--- src/rtl/matmul_tile_engine_pkg.sv ---
// Shared FSM encoding, default parameters and accumulator sizing for the tile engine.
package matmul_pkg;

    localparam int DEF_DATA_WIDTH   = 8;
    localparam int DEF_WEIGHT_WIDTH = 8;
    localparam int DEF_OUTPUT_WIDTH = 16;
    localparam int DEF_MAC_NUM      = 8;
    localparam int DEF_K_MAX        = 64;

    typedef enum logic [1:0] {
        ST_IDLE  = 2'd0,
        ST_ACCUM = 2'd1,
        ST_OUT   = 2'd2
    } state_t;

    // Wide enough that K_MAX full-scale products can never overflow.
    function automatic int acc_width(input int data_w, input int weight_w, input int k_max);
        return data_w + weight_w + $clog2(k_max);
    endfunction

endpackage

--- src/rtl/matmul_tile_engine_if.sv ---
// Tile engine control, input-beat and result handshake bundle.
interface matmul_tile_engine_if #(
    parameter int DATA_WIDTH   = 8,
    parameter int WEIGHT_WIDTH = 8,
    parameter int OUTPUT_WIDTH = 16,
    parameter int MAC_NUM      = 8,
    parameter int K_MAX        = 64
);
    logic                             start_i;
    logic [$clog2(K_MAX):0]           k_len_i;
    logic                             s_valid_i;
    logic                             s_ready_o;
    logic [DATA_WIDTH*MAC_NUM-1:0]    din_i;
    logic [WEIGHT_WIDTH-1:0]          win_i;
    logic                             m_valid_o;
    logic                             m_ready_i;
    logic [OUTPUT_WIDTH*MAC_NUM-1:0]  matmul_o;
    logic                             busy_o;
    logic                             done_o;

    modport slave (
        input  start_i, k_len_i, s_valid_i, din_i, win_i, m_ready_i,
        output s_ready_o, m_valid_o, matmul_o, busy_o, done_o
    );

    modport master (
        output start_i, k_len_i, s_valid_i, din_i, win_i, m_ready_i,
        input  s_ready_o, m_valid_o, matmul_o, busy_o, done_o
    );
endinterface

--- src/rtl/matmul_tile_engine_mac_lane.sv ---
// One signed multiply-accumulate lane with registered output reduction.
// Define MATMUL_SAT_EN for saturating reduction; otherwise the low bits wrap.
module mac_lane
    import matmul_pkg::*;
#(
    parameter int DATA_WIDTH   = DEF_DATA_WIDTH,
    parameter int WEIGHT_WIDTH = DEF_WEIGHT_WIDTH,
    parameter int OUTPUT_WIDTH = DEF_OUTPUT_WIDTH,
    parameter int K_MAX        = DEF_K_MAX
) (
    input  logic                           clk_i,
    input  logic                           rstn_i,
    input  logic                           clear_i,
    input  logic                           en_i,
    input  logic                           load_i,
    input  logic signed [DATA_WIDTH-1:0]   din_i,
    input  logic signed [WEIGHT_WIDTH-1:0] win_i,
    output logic [OUTPUT_WIDTH-1:0]        result_o
);
    localparam int ACC_WIDTH = acc_width(DATA_WIDTH, WEIGHT_WIDTH, K_MAX);
    localparam logic signed [ACC_WIDTH-1:0] SAT_MAX = ACC_WIDTH'((2 ** (OUTPUT_WIDTH - 1)) - 1);
    localparam logic signed [ACC_WIDTH-1:0] SAT_MIN = ACC_WIDTH'(-(2 ** (OUTPUT_WIDTH - 1)));

    logic signed [DATA_WIDTH+WEIGHT_WIDTH-1:0] product;
    logic signed [ACC_WIDTH-1:0]               acc_q;
    logic signed [ACC_WIDTH-1:0]               acc_next;
    logic [OUTPUT_WIDTH-1:0]                   reduced;

    assign product  = din_i * win_i;
    assign acc_next = acc_q + ACC_WIDTH'(product);

    // Reduction is taken from acc_next so the result is ready the cycle after the last beat.
    always_comb begin
        reduced = acc_next[OUTPUT_WIDTH-1:0];
`ifdef MATMUL_SAT_EN
        if (acc_next > SAT_MAX) begin
            reduced = SAT_MAX[OUTPUT_WIDTH-1:0];
        end else if (acc_next < SAT_MIN) begin
            reduced = SAT_MIN[OUTPUT_WIDTH-1:0];
        end
`endif
    end

    always_ff @(posedge clk_i or negedge rstn_i) begin
        if (!rstn_i) begin
            acc_q    <= '0;
            result_o <= '0;
        end else begin
            if (clear_i) begin
                acc_q <= '0;
            end else if (en_i) begin
                acc_q <= acc_next;
            end
            if (load_i) begin
                result_o <= reduced;
            end
        end
    end

endmodule

--- src/rtl/matmul_tile_engine.sv ---
// Tile engine: broadcast-weight MAC array sequenced by an IDLE/ACCUM/OUT FSM.
// MATMUL_SAT_EN selects saturating (defined) or wrapping (default) output lanes.
module matmul_tile_engine
    import matmul_pkg::*;
#(
    parameter int DATA_WIDTH   = DEF_DATA_WIDTH,
    parameter int WEIGHT_WIDTH = DEF_WEIGHT_WIDTH,
    parameter int OUTPUT_WIDTH = DEF_OUTPUT_WIDTH,
    parameter int MAC_NUM      = DEF_MAC_NUM,
    parameter int K_MAX        = DEF_K_MAX
) (
    input  logic                  clk_i,
    input  logic                  rstn_i,
    matmul_tile_engine_if.slave   bus
);
    localparam int CW = $clog2(K_MAX) + 1;

    state_t                          state_q, state_d;
    logic [CW-1:0]                   cnt_q, depth_q, depth_clamped;
    logic                            start_ok, beat, last_beat, done_q;
    logic [OUTPUT_WIDTH*MAC_NUM-1:0] lanes_w;

    assign start_ok      = (state_q == ST_IDLE) && bus.start_i && (bus.k_len_i != '0);
    assign depth_clamped = (bus.k_len_i > CW'(K_MAX)) ? CW'(K_MAX) : bus.k_len_i;
    assign beat          = (state_q == ST_ACCUM) && bus.s_valid_i;
    assign last_beat     = beat && ((cnt_q + CW'(1)) == depth_q);

    always_comb begin
        state_d = state_q;
        case (state_q)
            ST_IDLE:  if (start_ok)      state_d = ST_ACCUM;
            ST_ACCUM: if (last_beat)     state_d = ST_OUT;
            ST_OUT:   if (bus.m_ready_i) state_d = ST_IDLE;
            default:                     state_d = ST_IDLE;
        endcase
    end

    always_ff @(posedge clk_i or negedge rstn_i) begin
        if (!rstn_i) begin
            state_q <= ST_IDLE;
            cnt_q   <= '0;
            depth_q <= '0;
            done_q  <= 1'b0;
        end else begin
            state_q <= state_d;
            done_q  <= (state_q == ST_OUT) && bus.m_ready_i;
            if (start_ok) begin
                cnt_q   <= '0;
                depth_q <= depth_clamped;
            end else if (beat) begin
                cnt_q <= cnt_q + CW'(1);
            end
        end
    end

    assign bus.s_ready_o = (state_q == ST_ACCUM);
    assign bus.m_valid_o = (state_q == ST_OUT);
    assign bus.busy_o    = (state_q != ST_IDLE);
    assign bus.done_o    = done_q;
    assign bus.matmul_o  = lanes_w;

    for (genvar i = 0; i < MAC_NUM; i++) begin : g_lane
        mac_lane #(
            .DATA_WIDTH   (DATA_WIDTH),
            .WEIGHT_WIDTH (WEIGHT_WIDTH),
            .OUTPUT_WIDTH (OUTPUT_WIDTH),
            .K_MAX        (K_MAX)
        ) u_lane (
            .clk_i    (clk_i),
            .rstn_i   (rstn_i),
            .clear_i  (start_ok),
            .en_i     (beat),
            .load_i   (last_beat),
            .din_i    (bus.din_i[i*DATA_WIDTH +: DATA_WIDTH]),
            .win_i    (bus.win_i),
            .result_o (lanes_w[i*OUTPUT_WIDTH +: OUTPUT_WIDTH])
        );
    end

endmodule
--- src/flat_wrapper.sv ---
// flat-port wrapper written by rule: the top's interface ports become plain ports
module matmul_tile_engine_flat import matmul_pkg::*;
#(
    parameter int DATA_WIDTH   = DEF_DATA_WIDTH,
    parameter int WEIGHT_WIDTH = DEF_WEIGHT_WIDTH,
    parameter int OUTPUT_WIDTH = DEF_OUTPUT_WIDTH,
    parameter int MAC_NUM      = DEF_MAC_NUM,
    parameter int K_MAX        = DEF_K_MAX
)
  (clk_i, rstn_i, bus_start_i, bus_k_len_i, bus_s_valid_i, bus_din_i, bus_win_i, bus_m_ready_i, bus_s_ready_o, bus_m_valid_o, bus_matmul_o, bus_busy_o, bus_done_o);
  matmul_tile_engine_if #(.DATA_WIDTH(DATA_WIDTH), .WEIGHT_WIDTH(WEIGHT_WIDTH), .OUTPUT_WIDTH(OUTPUT_WIDTH), .MAC_NUM(MAC_NUM), .K_MAX(K_MAX)) bus_i ();
  input  logic clk_i;
  input  logic rstn_i;
  input wire logic [$bits(bus_i.start_i)-1:0] bus_start_i;
  input wire logic [$bits(bus_i.k_len_i)-1:0] bus_k_len_i;
  input wire logic [$bits(bus_i.s_valid_i)-1:0] bus_s_valid_i;
  input wire logic [$bits(bus_i.din_i)-1:0] bus_din_i;
  input wire logic [$bits(bus_i.win_i)-1:0] bus_win_i;
  input wire logic [$bits(bus_i.m_ready_i)-1:0] bus_m_ready_i;
  output wire logic [$bits(bus_i.s_ready_o)-1:0] bus_s_ready_o;
  output wire logic [$bits(bus_i.m_valid_o)-1:0] bus_m_valid_o;
  output wire logic [$bits(bus_i.matmul_o)-1:0] bus_matmul_o;
  output wire logic [$bits(bus_i.busy_o)-1:0] bus_busy_o;
  output wire logic [$bits(bus_i.done_o)-1:0] bus_done_o;
  assign bus_i.start_i = bus_start_i;
  assign bus_i.k_len_i = bus_k_len_i;
  assign bus_i.s_valid_i = bus_s_valid_i;
  assign bus_i.din_i = bus_din_i;
  assign bus_i.win_i = bus_win_i;
  assign bus_i.m_ready_i = bus_m_ready_i;
  assign bus_s_ready_o = bus_i.s_ready_o;
  assign bus_m_valid_o = bus_i.m_valid_o;
  assign bus_matmul_o = bus_i.matmul_o;
  assign bus_busy_o = bus_i.busy_o;
  assign bus_done_o = bus_i.done_o;
  matmul_tile_engine #(.DATA_WIDTH(DATA_WIDTH), .WEIGHT_WIDTH(WEIGHT_WIDTH), .OUTPUT_WIDTH(OUTPUT_WIDTH), .MAC_NUM(MAC_NUM), .K_MAX(K_MAX)) u_core (.clk_i(clk_i), .rstn_i(rstn_i), .bus(bus_i));
endmodule
--- config.mk ---
export PLATFORM = asap7
export DESIGN_NAME = matmul_tile_engine_flat
export DESIGN_NICKNAME = d
export VERILOG_FILES = /design/src/rtl/matmul_tile_engine_pkg.sv /design/src/rtl/matmul_tile_engine_if.sv /design/src/rtl/matmul_tile_engine_mac_lane.sv /design/src/rtl/matmul_tile_engine.sv /design/src/flat_wrapper.sv
export SDC_FILE = /design/constraint.sdc
export NUM_CORES = 2
export LEC_CHECK = 0
export BUFFER_PORTS_ARGS = -buffer_cell BUFx2_ASAP7_75t_R
export CORE_AREA = 0.5 0.5 36.7 26.1
export CORNER = TC
export CTS_BUF_LIST = BUFx2_ASAP7_75t_R BUFx4_ASAP7_75t_R BUFx8_ASAP7_75t_R
export DETAILED_ROUTE_END_ITERATION = 8
export DIE_AREA = 0 0 37.2 26.6
export GPL_ROUTABILITY_DRIVEN = 1
export PLACE_DENSITY = 0.79
export SYNTH_ARGS = -nofsm -noshare
export SYNTH_HDL_FRONTEND = slang
export SYNTH_SLANG_ARGS = --single-unit
--- constraint.sdc ---
# times in ps, capacitances in fF
create_clock -name clk_i -period 1560 [get_ports clk_i]
set_input_delay 234 -clock clk_i [delete_from_list [all_inputs] [get_ports clk_i]]
set_output_delay 234 -clock clk_i [all_outputs]
set_load 0.5 [all_outputs]
--- asap7_excerpts/config.mk ---
# From asap7/config.mk (excerpt)
# The design's config.mk overrides what is set with ?=.
export DONT_USE_CELLS          = *x1p*_ASAP7* *xp*_ASAP7*
export DONT_USE_CELLS          += SDF* ICG*
export PLACE_DENSITY ?= 0.60
export MIN_ROUTING_LAYER       ?= M2
export MIN_CLK_ROUTING_LAYER   ?= M4
export MAX_ROUTING_LAYER       ?= M7
--- asap7_excerpts/tech.lef ---
# From asap7/lef/asap7_tech_1x_201209.lef (excerpt)
LAYER M2
  TYPE ROUTING ;
  DIRECTION HORIZONTAL ;
  WIDTH 0.018 ;
  PITCH 0.045 0.036 ;
END M2
LAYER M3
  TYPE ROUTING ;
  DIRECTION VERTICAL ;
  PITCH 0.036 ;
  WIDTH 0.018 ;
END M3
LAYER M4
  TYPE ROUTING ;
  DIRECTION HORIZONTAL ;
  PITCH 0.048 ;
  WIDTH 0.024 ;
END M4
LAYER M5
  TYPE ROUTING ;
  DIRECTION VERTICAL ;
  PITCH 0.048 ;
  WIDTH 0.024 ;
END M5
LAYER M6
  TYPE ROUTING ;
  DIRECTION HORIZONTAL ;
  PITCH 0.064 ;
  WIDTH 0.032 ;
END M6
LAYER M7
  TYPE ROUTING ;
  DIRECTION VERTICAL ;
  PITCH 0.064 ;
  WIDTH 0.032 ;
  TYPE ROUTING ;
  DIRECTION VERTICAL ;
END M7
# From asap7/lef/asap7sc7p5t_28_R_1x_220121a.lef (excerpt)
SITE asap7sc7p5t
  CLASS CORE ;
  SIZE 0.054 BY 0.270 ;
END asap7sc7p5t
--- asap7_excerpts/setRC.tcl ---
# From asap7/setRC.tcl (excerpt)
# Resistance in kohm and capacitance in fF, per um of wire. Final timing uses extracted values instead.
set_layer_rc -layer M2 -resistance 4.62311E-02 -capacitance 1.84542E-01
set_layer_rc -layer M3 -resistance 3.63251E-02 -capacitance 1.53955E-01
set_layer_rc -layer M4 -resistance 2.03083E-02 -capacitance 1.89434E-01
set_layer_rc -layer M5 -resistance 1.93005E-02 -capacitance 1.71593E-01
set_layer_rc -layer M6 -resistance 1.18619E-02 -capacitance 1.76146E-01
set_layer_rc -layer M7 -resistance 1.25311E-02 -capacitance 1.47030E-01
set_wire_rc -signal -resistance 3.23151E-02 -capacitance 1.73323E-01
set_wire_rc -clock -resistance 5.13971E-02 -capacitance 1.44549E-01
--- asap7_excerpts/cells.lib ---
/* Excerpt of the cell library that the flow read, with its values unchanged. It holds, for a
   selection of cell families, the type with the most total area after synthesis. Some cells of the
   worst setup path after layout are included. Some of that path's arcs have their delay table, in
   full. Further tables are examples, with their first few index points only. Units and nominal
   conditions, the same in each file, are given once. Everything else is left out. */
/* asap7/lib/NLDM/asap7sc7p5t_INVBUF_RVT_TT_nldm_220122.lib.gz */
library (asap7sc7p5t_INVBUF_RVT_TT_nldm_211120) {
  delay_model : table_lookup;
  capacitive_load_unit (1,ff);
  leakage_power_unit : "1pW";
  time_unit : "1ps";
  voltage_unit : "1V";
  input_threshold_pct_fall : 50;
  input_threshold_pct_rise : 50;
  nom_temperature : 25;
  nom_voltage : 0.7;
  output_threshold_pct_fall : 50;
  output_threshold_pct_rise : 50;
  slew_lower_threshold_pct_fall : 10;
  slew_lower_threshold_pct_rise : 10;
  slew_upper_threshold_pct_fall : 90;
  slew_upper_threshold_pct_rise : 90;
  operating_conditions (PVT_0P7V_25C) {
    process : 1;
    temperature : 25;
    voltage : 0.7;
  }
  lu_table_template (delay_template_7x7_x1) {
    variable_1 : input_net_transition;
    variable_2 : total_output_net_capacitance;
  }
  cell (BUFx3_ASAP7_75t_R) {
    area : 0.08748;
    pin (Y) {
      direction : output;
      function : "A";
      timing () {
        related_pin : "A";
        timing_sense : positive_unate;
        timing_type : combinational;
        cell_rise (delay_template_7x7_x1) {
          index_1 ("5, 10, 20, 40, 80, 160, 320");
          index_2 ("1.44, 2.88, 5.76, 11.52, 23.04, 46.08, 92.16");
          values ( \
            "15.3359, 17.743, 21.9643, 29.8402, 45.2127, 75.7325, 136.685", \
            "17.108, 19.5031, 23.7218, 31.6066, 46.9681, 77.5072, 138.462", \
            "20.3993, 22.7706, 26.961, 34.7612, 50.1283, 80.6707, 141.619", \
            "25.6271, 28.069, 32.3295, 40.228, 55.5787, 85.9752, 146.954", \
            "32.6833, 35.2581, 39.5581, 47.4627, 62.842, 93.3083, 154.336", \
            "41.9449, 44.8229, 49.3642, 57.2867, 72.6131, 103.187, 164.469", \
            "53.6869, 56.99, 62.0785, 70.2437, 85.4655, 115.86, 176.886" \
          );
        }
      }
    }
    pin (A) {
      direction : input;
      capacitance : 0.62959;
    }
  }
  cell (INVx1_ASAP7_75t_R) {
    area : 0.04374;
    leakage_power () {
      value : 51.1588;
    }
    pin (Y) {
      direction : output;
      function : "!A";
      timing () {
        related_pin : "A";
        timing_sense : negative_unate;
        timing_type : combinational;
        cell_rise (delay_template_7x7_x1) {
          index_1 ("5, 10, 20, 40, 80, 160, 320");
          index_2 ("0.72, 1.44, 2.88, 5.76, 11.52, 23.04, 46.08");
          values ( \
            "6.90715, 9.84125, 15.5755, 26.9756, 49.6911, 95.0852, 185.841", \
            "8.69936, 11.6159, 17.3129, 28.738, 51.4415, 96.774, 187.526", \
            "11.5932, 15.2686, 21.1646, 32.4575, 55.0418, 100.506, 191.151", \
            "15.6899, 20.6986, 28.2361, 39.9619, 62.513, 107.798, 198.791", \
            "21.0838, 28.1233, 38.7407, 54.3196, 77.9532, 123.03, 213.516", \
            "28.5652, 38.3047, 53.061, 74.7708, 106.1, 154.007, 243.749", \
            "38.8422, 52.0426, 72.259, 102.852, 146.785, 210.057, 305.864" \
          );
        }
      }
    }
    pin (A) {
      direction : input;
      capacitance : 0.619928;
    }
  }
}
/* asap7/lib/NLDM/asap7sc7p5t_SEQ_RVT_TT_nldm_220123.lib */
library (asap7sc7p5t_SEQ_RVT_TT_nldm_220123) {
  power_lut_template (passive_power_template_7x1) {
    variable_1 : input_transition_time;
  }
  cell (DFFASRHQNx1_ASAP7_75t_R) {
    area : 0.37908;
    leakage_power () {
      value : 288.555;
    }
    pin (QN) {
      direction : output;
      function : "IQN";
    }
    pin (CLK) {
      direction : input;
      capacitance : 0.462899;
      internal_power () {
        when : "(!D * !RESETN * !SETN * !QN)";
        rise_power (passive_power_template_7x1) {
          index_1 ("5, 10, 20");
          values ( \
            "0.267014, 0.264108, 0.259228" \
          );
        }
      }
    }
    pin (D) {
      direction : input;
      capacitance : 0.561679;
    }
    pin (RESETN) {
      direction : input;
      capacitance : 0.73979;
    }
    pin (SETN) {
      direction : input;
      capacitance : 1.07945;
    }
    ff (IQN,IQNN) {
      clear : "!SETN";
      clocked_on : "CLK";
      next_state : "!D";
      preset : "!RESETN";
    }
  }
}
/* asap7/lib/NLDM/asap7sc7p5t_SIMPLE_RVT_TT_nldm_211120.lib.gz */
library (asap7sc7p5t_SIMPLE_RVT_TT_nldm_211120) {
  cell (AND2x2_ASAP7_75t_R) {
    area : 0.08748;
    leakage_power () {
      value : 149.786;
    }
    pin (Y) {
      direction : output;
      function : "(A * B)";
    }
    pin (A) {
      direction : input;
      capacitance : 0.483326;
    }
    pin (B) {
      direction : input;
      capacitance : 0.526322;
    }
  }
  cell (FAx1_ASAP7_75t_R) {
    area : 0.20412;
    leakage_power () {
      value : 212.189;
    }
    pin (CON) {
      direction : output;
      function : "(!A * !B) + (!A * !CI) + (!B * !CI)";
    }
    pin (SN) {
      direction : output;
      function : "(A * B * !CI) + (A * !B * CI) + (!A * B * CI) + (!A * !B * !CI)";
    }
    pin (A) {
      direction : input;
      capacitance : 1.82696;
    }
    pin (B) {
      direction : input;
      capacitance : 1.99671;
    }
    pin (CI) {
      direction : input;
      capacitance : 1.49446;
    }
  }
  cell (XNOR2x2_ASAP7_75t_R) {
    area : 0.16038;
    leakage_power () {
      value : 236.537;
    }
    pin (Y) {
      direction : output;
      function : "(A * B) + (!A * !B)";
    }
    pin (A) {
      direction : input;
      capacitance : 0.972655;
    }
    pin (B) {
      direction : input;
      capacitance : 0.940348;
    }
  }
}
## Use of the excerpt's cells after synthesis

Cells by type:

| cell type | number | area of all instances (sq um) |
|---|---|---|
| DFFASRHQNx1 | 273 | 103.489 |
| FAx1 | 463 | 94.508 |
| XNOR2x2 | 368 | 59.020 |
| AND2x2 | 377 | 32.980 |
| INVx1 | 698 | 30.531 |
| BUFx3 | 4 | 0.350 |
| types not in the excerpt (39) | 1748 | 179.217 |
| all cells | 3931 | 500.094 |

## Worst setup path after layout, arc by arc

Loads are pin plus wire capacitance. Wire resistance can move a delay away from a plain table lookup.

| start of the path | value |
|---|---|
| path kind | input-to-reg |
| input arrival | 234.0 ps |

Arc by arc:

| cell type | arc | transitions | input wire delay (ps) | slew at the input (ps) | load capacitance (fF) | cell delay (ps) | output arrival (ps) |
|---|---|---|---|---|---|---|---|
| BUFx3 | A->Y | rise->rise | 0.1 | 0.3 | 54.49 | 65.8 | 299.9 |
| BUFx3 | A->Y | rise->rise | 40.3 | 217.7 | 33.25 | 82.7 | 422.9 |
| NAND2x1 | A->Y | rise->fall | 3.7 | 115.6 | 2.04 | 25.8 | 452.4 |
| FAx1 | B->CON | fall->rise | 0.1 | 30.0 | 0.67 | 27.9 | 480.4 |
| INVx1 | A->Y | rise->fall | 0.0 | 37.8 | 2.27 | 21.0 | 501.4 |
| FAx1 | B->SN | fall->fall | 0.2 | 24.5 | 2.68 | 78.8 | 580.4 |
| AND2x2 | A->Y | fall->fall | 0.2 | 82.8 | 1.74 | 43.2 | 623.8 |
| FAx1 | CI->CON | fall->rise | 0.2 | 13.5 | 4.76 | 53.0 | 676.9 |
| FAx1 | CON->SN | rise->fall | 0.0 | 103.6 | 2.30 | 40.2 | 717.1 |
| INVx1 | A->Y | fall->rise | 0.4 | 72.5 | 2.11 | 31.3 | 748.8 |
| AND4x1 | C->Y | rise->rise | 0.2 | 37.2 | 1.23 | 37.7 | 786.7 |
| OAI21x1 | A2->Y | rise->fall | 0.1 | 19.5 | 5.43 | 24.8 | 811.6 |
| [... 2 more ...] | n/a | n/a | n/a | n/a | n/a | n/a | n/a |
| INVx1 | A->Y | rise->fall | 0.4 | 68.6 | 1.84 | 24.5 | 908.5 |
| FAx1 | A->CON | fall->rise | 0.0 | 28.3 | 1.71 | 34.1 | 942.6 |
| INVx1 | A->Y | rise->fall | 0.1 | 49.9 | 0.67 | 13.9 | 956.5 |
| MAJx2 | A->Y | fall->fall | 0.1 | 15.3 | 1.17 | 28.3 | 984.8 |
| MAJx2 | C->Y | fall->fall | 0.1 | 12.9 | 2.11 | 31.1 | 1016.0 |
| MAJx2 | A->Y | fall->fall | 0.3 | 15.6 | 1.07 | 28.1 | 1044.4 |
| AOI21x1 | A2->Y | fall->rise | 0.1 | 11.3 | 2.59 | 19.2 | 1063.7 |
| OA211x2 | A2->Y | rise->rise | 0.3 | 31.1 | 0.59 | 30.6 | 1094.7 |
| OR3x1 | B->Y | rise->rise | 0.0 | 10.9 | 1.77 | 20.2 | 1114.9 |
| OA22x2 | A2->Y | rise->rise | 0.1 | 19.2 | 1.24 | 25.5 | 1140.4 |
| XNOR2x2 | B->Y | rise->fall | 0.1 | 11.2 | 2.21 | 37.8 | 1178.4 |
| OAI22x1 | B1->Y | fall->rise | 0.2 | 14.9 | 0.66 | 14.5 | 1193.1 |

| at the end point | value |
|---|---|
| arrival time | 1193.1 ps |
| required time | 1621.5 ps |
| slack | 428.4 ps |

==> run metrics <==
root buffer selected by CTS BUFx8; CTS tree built; Hold WC Path Type reg2reg; overall routed net length 11300 um; status completed; grt total ovfl 0; Final ANT Viol Nets 0; area of the die 990 um^2; hpwl dp 8540 um; Seq/Total Area, Yosys 20.7%; Worst-path clk slew 16 ps; GRT M4 Usage 5.18%; GR peak layer M2; setup_tns 0 ps; H-tree Lvls 2; Yosys top cell by area DFFASRHQNx1; Die X 37.2 um; Final Hold Fails 0; register area 103 um^2; CP endpoint kind register; Commonest cells post-synth 698 x INVx1, 463 x FAx1, 377 x AND2x2; diode count 0; unrepaired setup endpoints after global routing no; Worst Path Required 1621 ps; GP Congestion 0.591; clk sink count 273; Clk Latency, worst-skew pair 90 ps; first-pass GRT wire length 17500 um; Mean Syn Cell Area 0.127 um^2; Pre-antenna DRT Iters 4; routed len/inst 2.48 um; Multi-input gate area 351 um^2; crit start category input port; number of global-route vias before repair 31700; Arrival @ worst endpoint 1193 ps; synth top area cells DFFASRHQNx1 21%, FAx1 19%, XNOR2x2 12%, AND2x2 6.6%, INVx1 6.1%; post-synthesis cell area 500 um^2; Row Count 94; relative slew slack 9.70%; r2r startpoint u_core.g_lane[4].u_lane.acc_q[4]; Max Clk Rate 884 MHz; Max-Cap Viols 0; Final setup viols 0; Ys Warns 1; Main synth FF type DFFASRHQNx1; hold buffer count at CTS 0; largest net degree at the start of global routing 86; Synth async-reset ratio 100%; Slew @ Worst Pin 289 ps; crit path from bus_win_i[0]; Die Height 26.6 um; M3 global-route usage 25.8%; Fillers 4782; share of layout cells above drive strength 1 36.8%; max-slew violation count 0; DR iter-0 viols 1027; Initial Utilization 54.5%; post-synthesis register bit count 273; Crit Path Max Fanout 50; IO buf count 215; post-synthesis instance total 3931; Vias 34600; final period demand of the worst path 1132 ps; crit path kind in2reg; Clock Skews 5.48 ps; post-CTS sizing 0; part of the cycle the worst path needs 72.5%; Synth cell types 45; Final WS setup 428 ps; Total Routing Usage GR 13.9%; Synth top area share 20.7%; design area 531 um^2; CTS Buffer Depth 3; Post-Place Cell Area 522 um^2; drt drc 0; layout net count 4822; Core ar. 917 um^2; min-delay src u_core.g_lane[4].u_lane.acc_q[4]; vias per cell 7.62; total CTS buffers 36; final hold slack 58.5 ps; Setup Buffers After CTS 0; pre-CTS WS 349 ps; most common cell in the netlist INVx1; M2 GRT Util 35.4%; Syn-to-layout area delta 6.23%; # IOs 216
==> per-layer routing <==
metal	vias up	wire length, um
M1	11500	-
M2	19800	3850
M3	3010	5140
M4	284	1970
M5	10	294
M6	0	8
M7	-	0
==> registers in the layout, indices dropped and copies added, names as in the netlist <==
register / flops
u_core.bus.done_o: 1
u_core.cnt_q: 7
u_core.depth_q: 7
u_core.g_lane.u_lane.acc_q: 128
u_core.state_q: 2
u_core.g_lane.u_lane.result_o: 128
==> stage by stage <==
stage | instances | util (%)
floorplan | 4203 | -
global placement | 4473 | 56.9
detailed placement | 4473 | 56.9
CTS | 4538 | 57.9
global route | 4538 | 57.9
finish | 4538 | 57.9
==> final timing paths <==
kind	to	slack, ps	cells past startpoint
worst max-delay path	u_core.g_lane[4].u_lane.acc_q[15]	428	25
worst min-delay path	u_core.g_lane[4].u_lane.acc_q[4]	59	1
worst max register to register	u_core.g_lane[4].u_lane.acc_q[15]	670	22
worst min register to register	u_core.g_lane[4].u_lane.acc_q[4]	59	1
max in group asynchronous	u_core.g_lane[6].u_lane.result_o[7]	1144	3
min in group asynchronous	u_core.g_lane[3].u_lane.result_o[13]	147	1
==> cell families (layout without fill, tap and decap cells) <==
kind of cell / Yosys count / after routing / synth area share, %
xor+xnor: 497 / 497 / 16.0
simple gates: 1097 / 1097 / 19.4
other cells: 1 / 273 / 0.00875
fa+ha+maj: 547 / 547 / 21.1
buf+inv: 906 / 1005 / 9.19
compound gates: 610 / 610 / 13.6
flops: 273 / 273 / 20.7
==> placed cells by master (no fill, tap or decap), types with 3 or more instances in the layout <==
| cell type | count |
|---|---|
| AND2x2 | 377 |
| AND3x1 | 39 |
| AND4x1 | 29 |
| AO21x1 | 126 |
| AO21x2 | 3 |
| AO221x1 | 12 |
| AO31x2 | 3 |
| AO32x1 | 26 |
| AOI211x1 | 6 |
| AOI21x1 | 57 |
| BUFx2 | 222 |
| BUFx3 | 21 |
| BUFx6f | 7 |
| BUFx8 | 45 |
| DFFASRHQNx1 | 273 |
| FAx1 | 463 |
| INVx1 | 697 |
| INVx2 | 7 |
| INVx4 | 4 |
| MAJx2 | 84 |
| NAND2x1 | 314 |
| NOR2x1 | 113 |
| OA211x2 | 23 |
| OA21x2 | 181 |
| OA222x2 | 4 |
| OA22x2 | 19 |
| OAI21x1 | 102 |
| OAI22x1 | 38 |
| OR2x2 | 91 |
| OR3x1 | 114 |
| OR4x1 | 11 |
| OR5x1 | 3 |
| TIEHIx1 | 273 |
| XNOR2x1 | 17 |
| XNOR2x2 | 368 |
| XOR2x2 | 112 |
==> area by class of cell <==
type | count | area share [%]
clock inverters | 11 | 0.148
flip-flops and latches | 273 | 19.5
well taps | 236 | 1.30
multi-input cells | 2751 | 66.0
clock buffers | 54 | 1.59
inverters | 699 | 5.76
tie cells | 273 | 2.25
repair buffers | 241 | 3.48
==> critical path: stages <==
cell and delay (ps):
BUFx3 66, BUFx3 83, NAND2x1 26, FAx1 28, INVx1 21, FAx1 79, AND2x2 43, FAx1 93
INVx1 31, AND4x1 38, OAI21x1 25, AND3x1 30, FAx1 42, INVx1 24, FAx1 34, INVx1 14
MAJx2 28, MAJx2 31, MAJx2 28, AOI21x1 19, OA211x2 31, OR3x1 20, OA22x2 25, XNOR2x2 38
OAI22x1 15
Power is left out: the tool's default activity adds up to more than one toggle a clock period on the data nets, which glitch-free logic cannot reach.
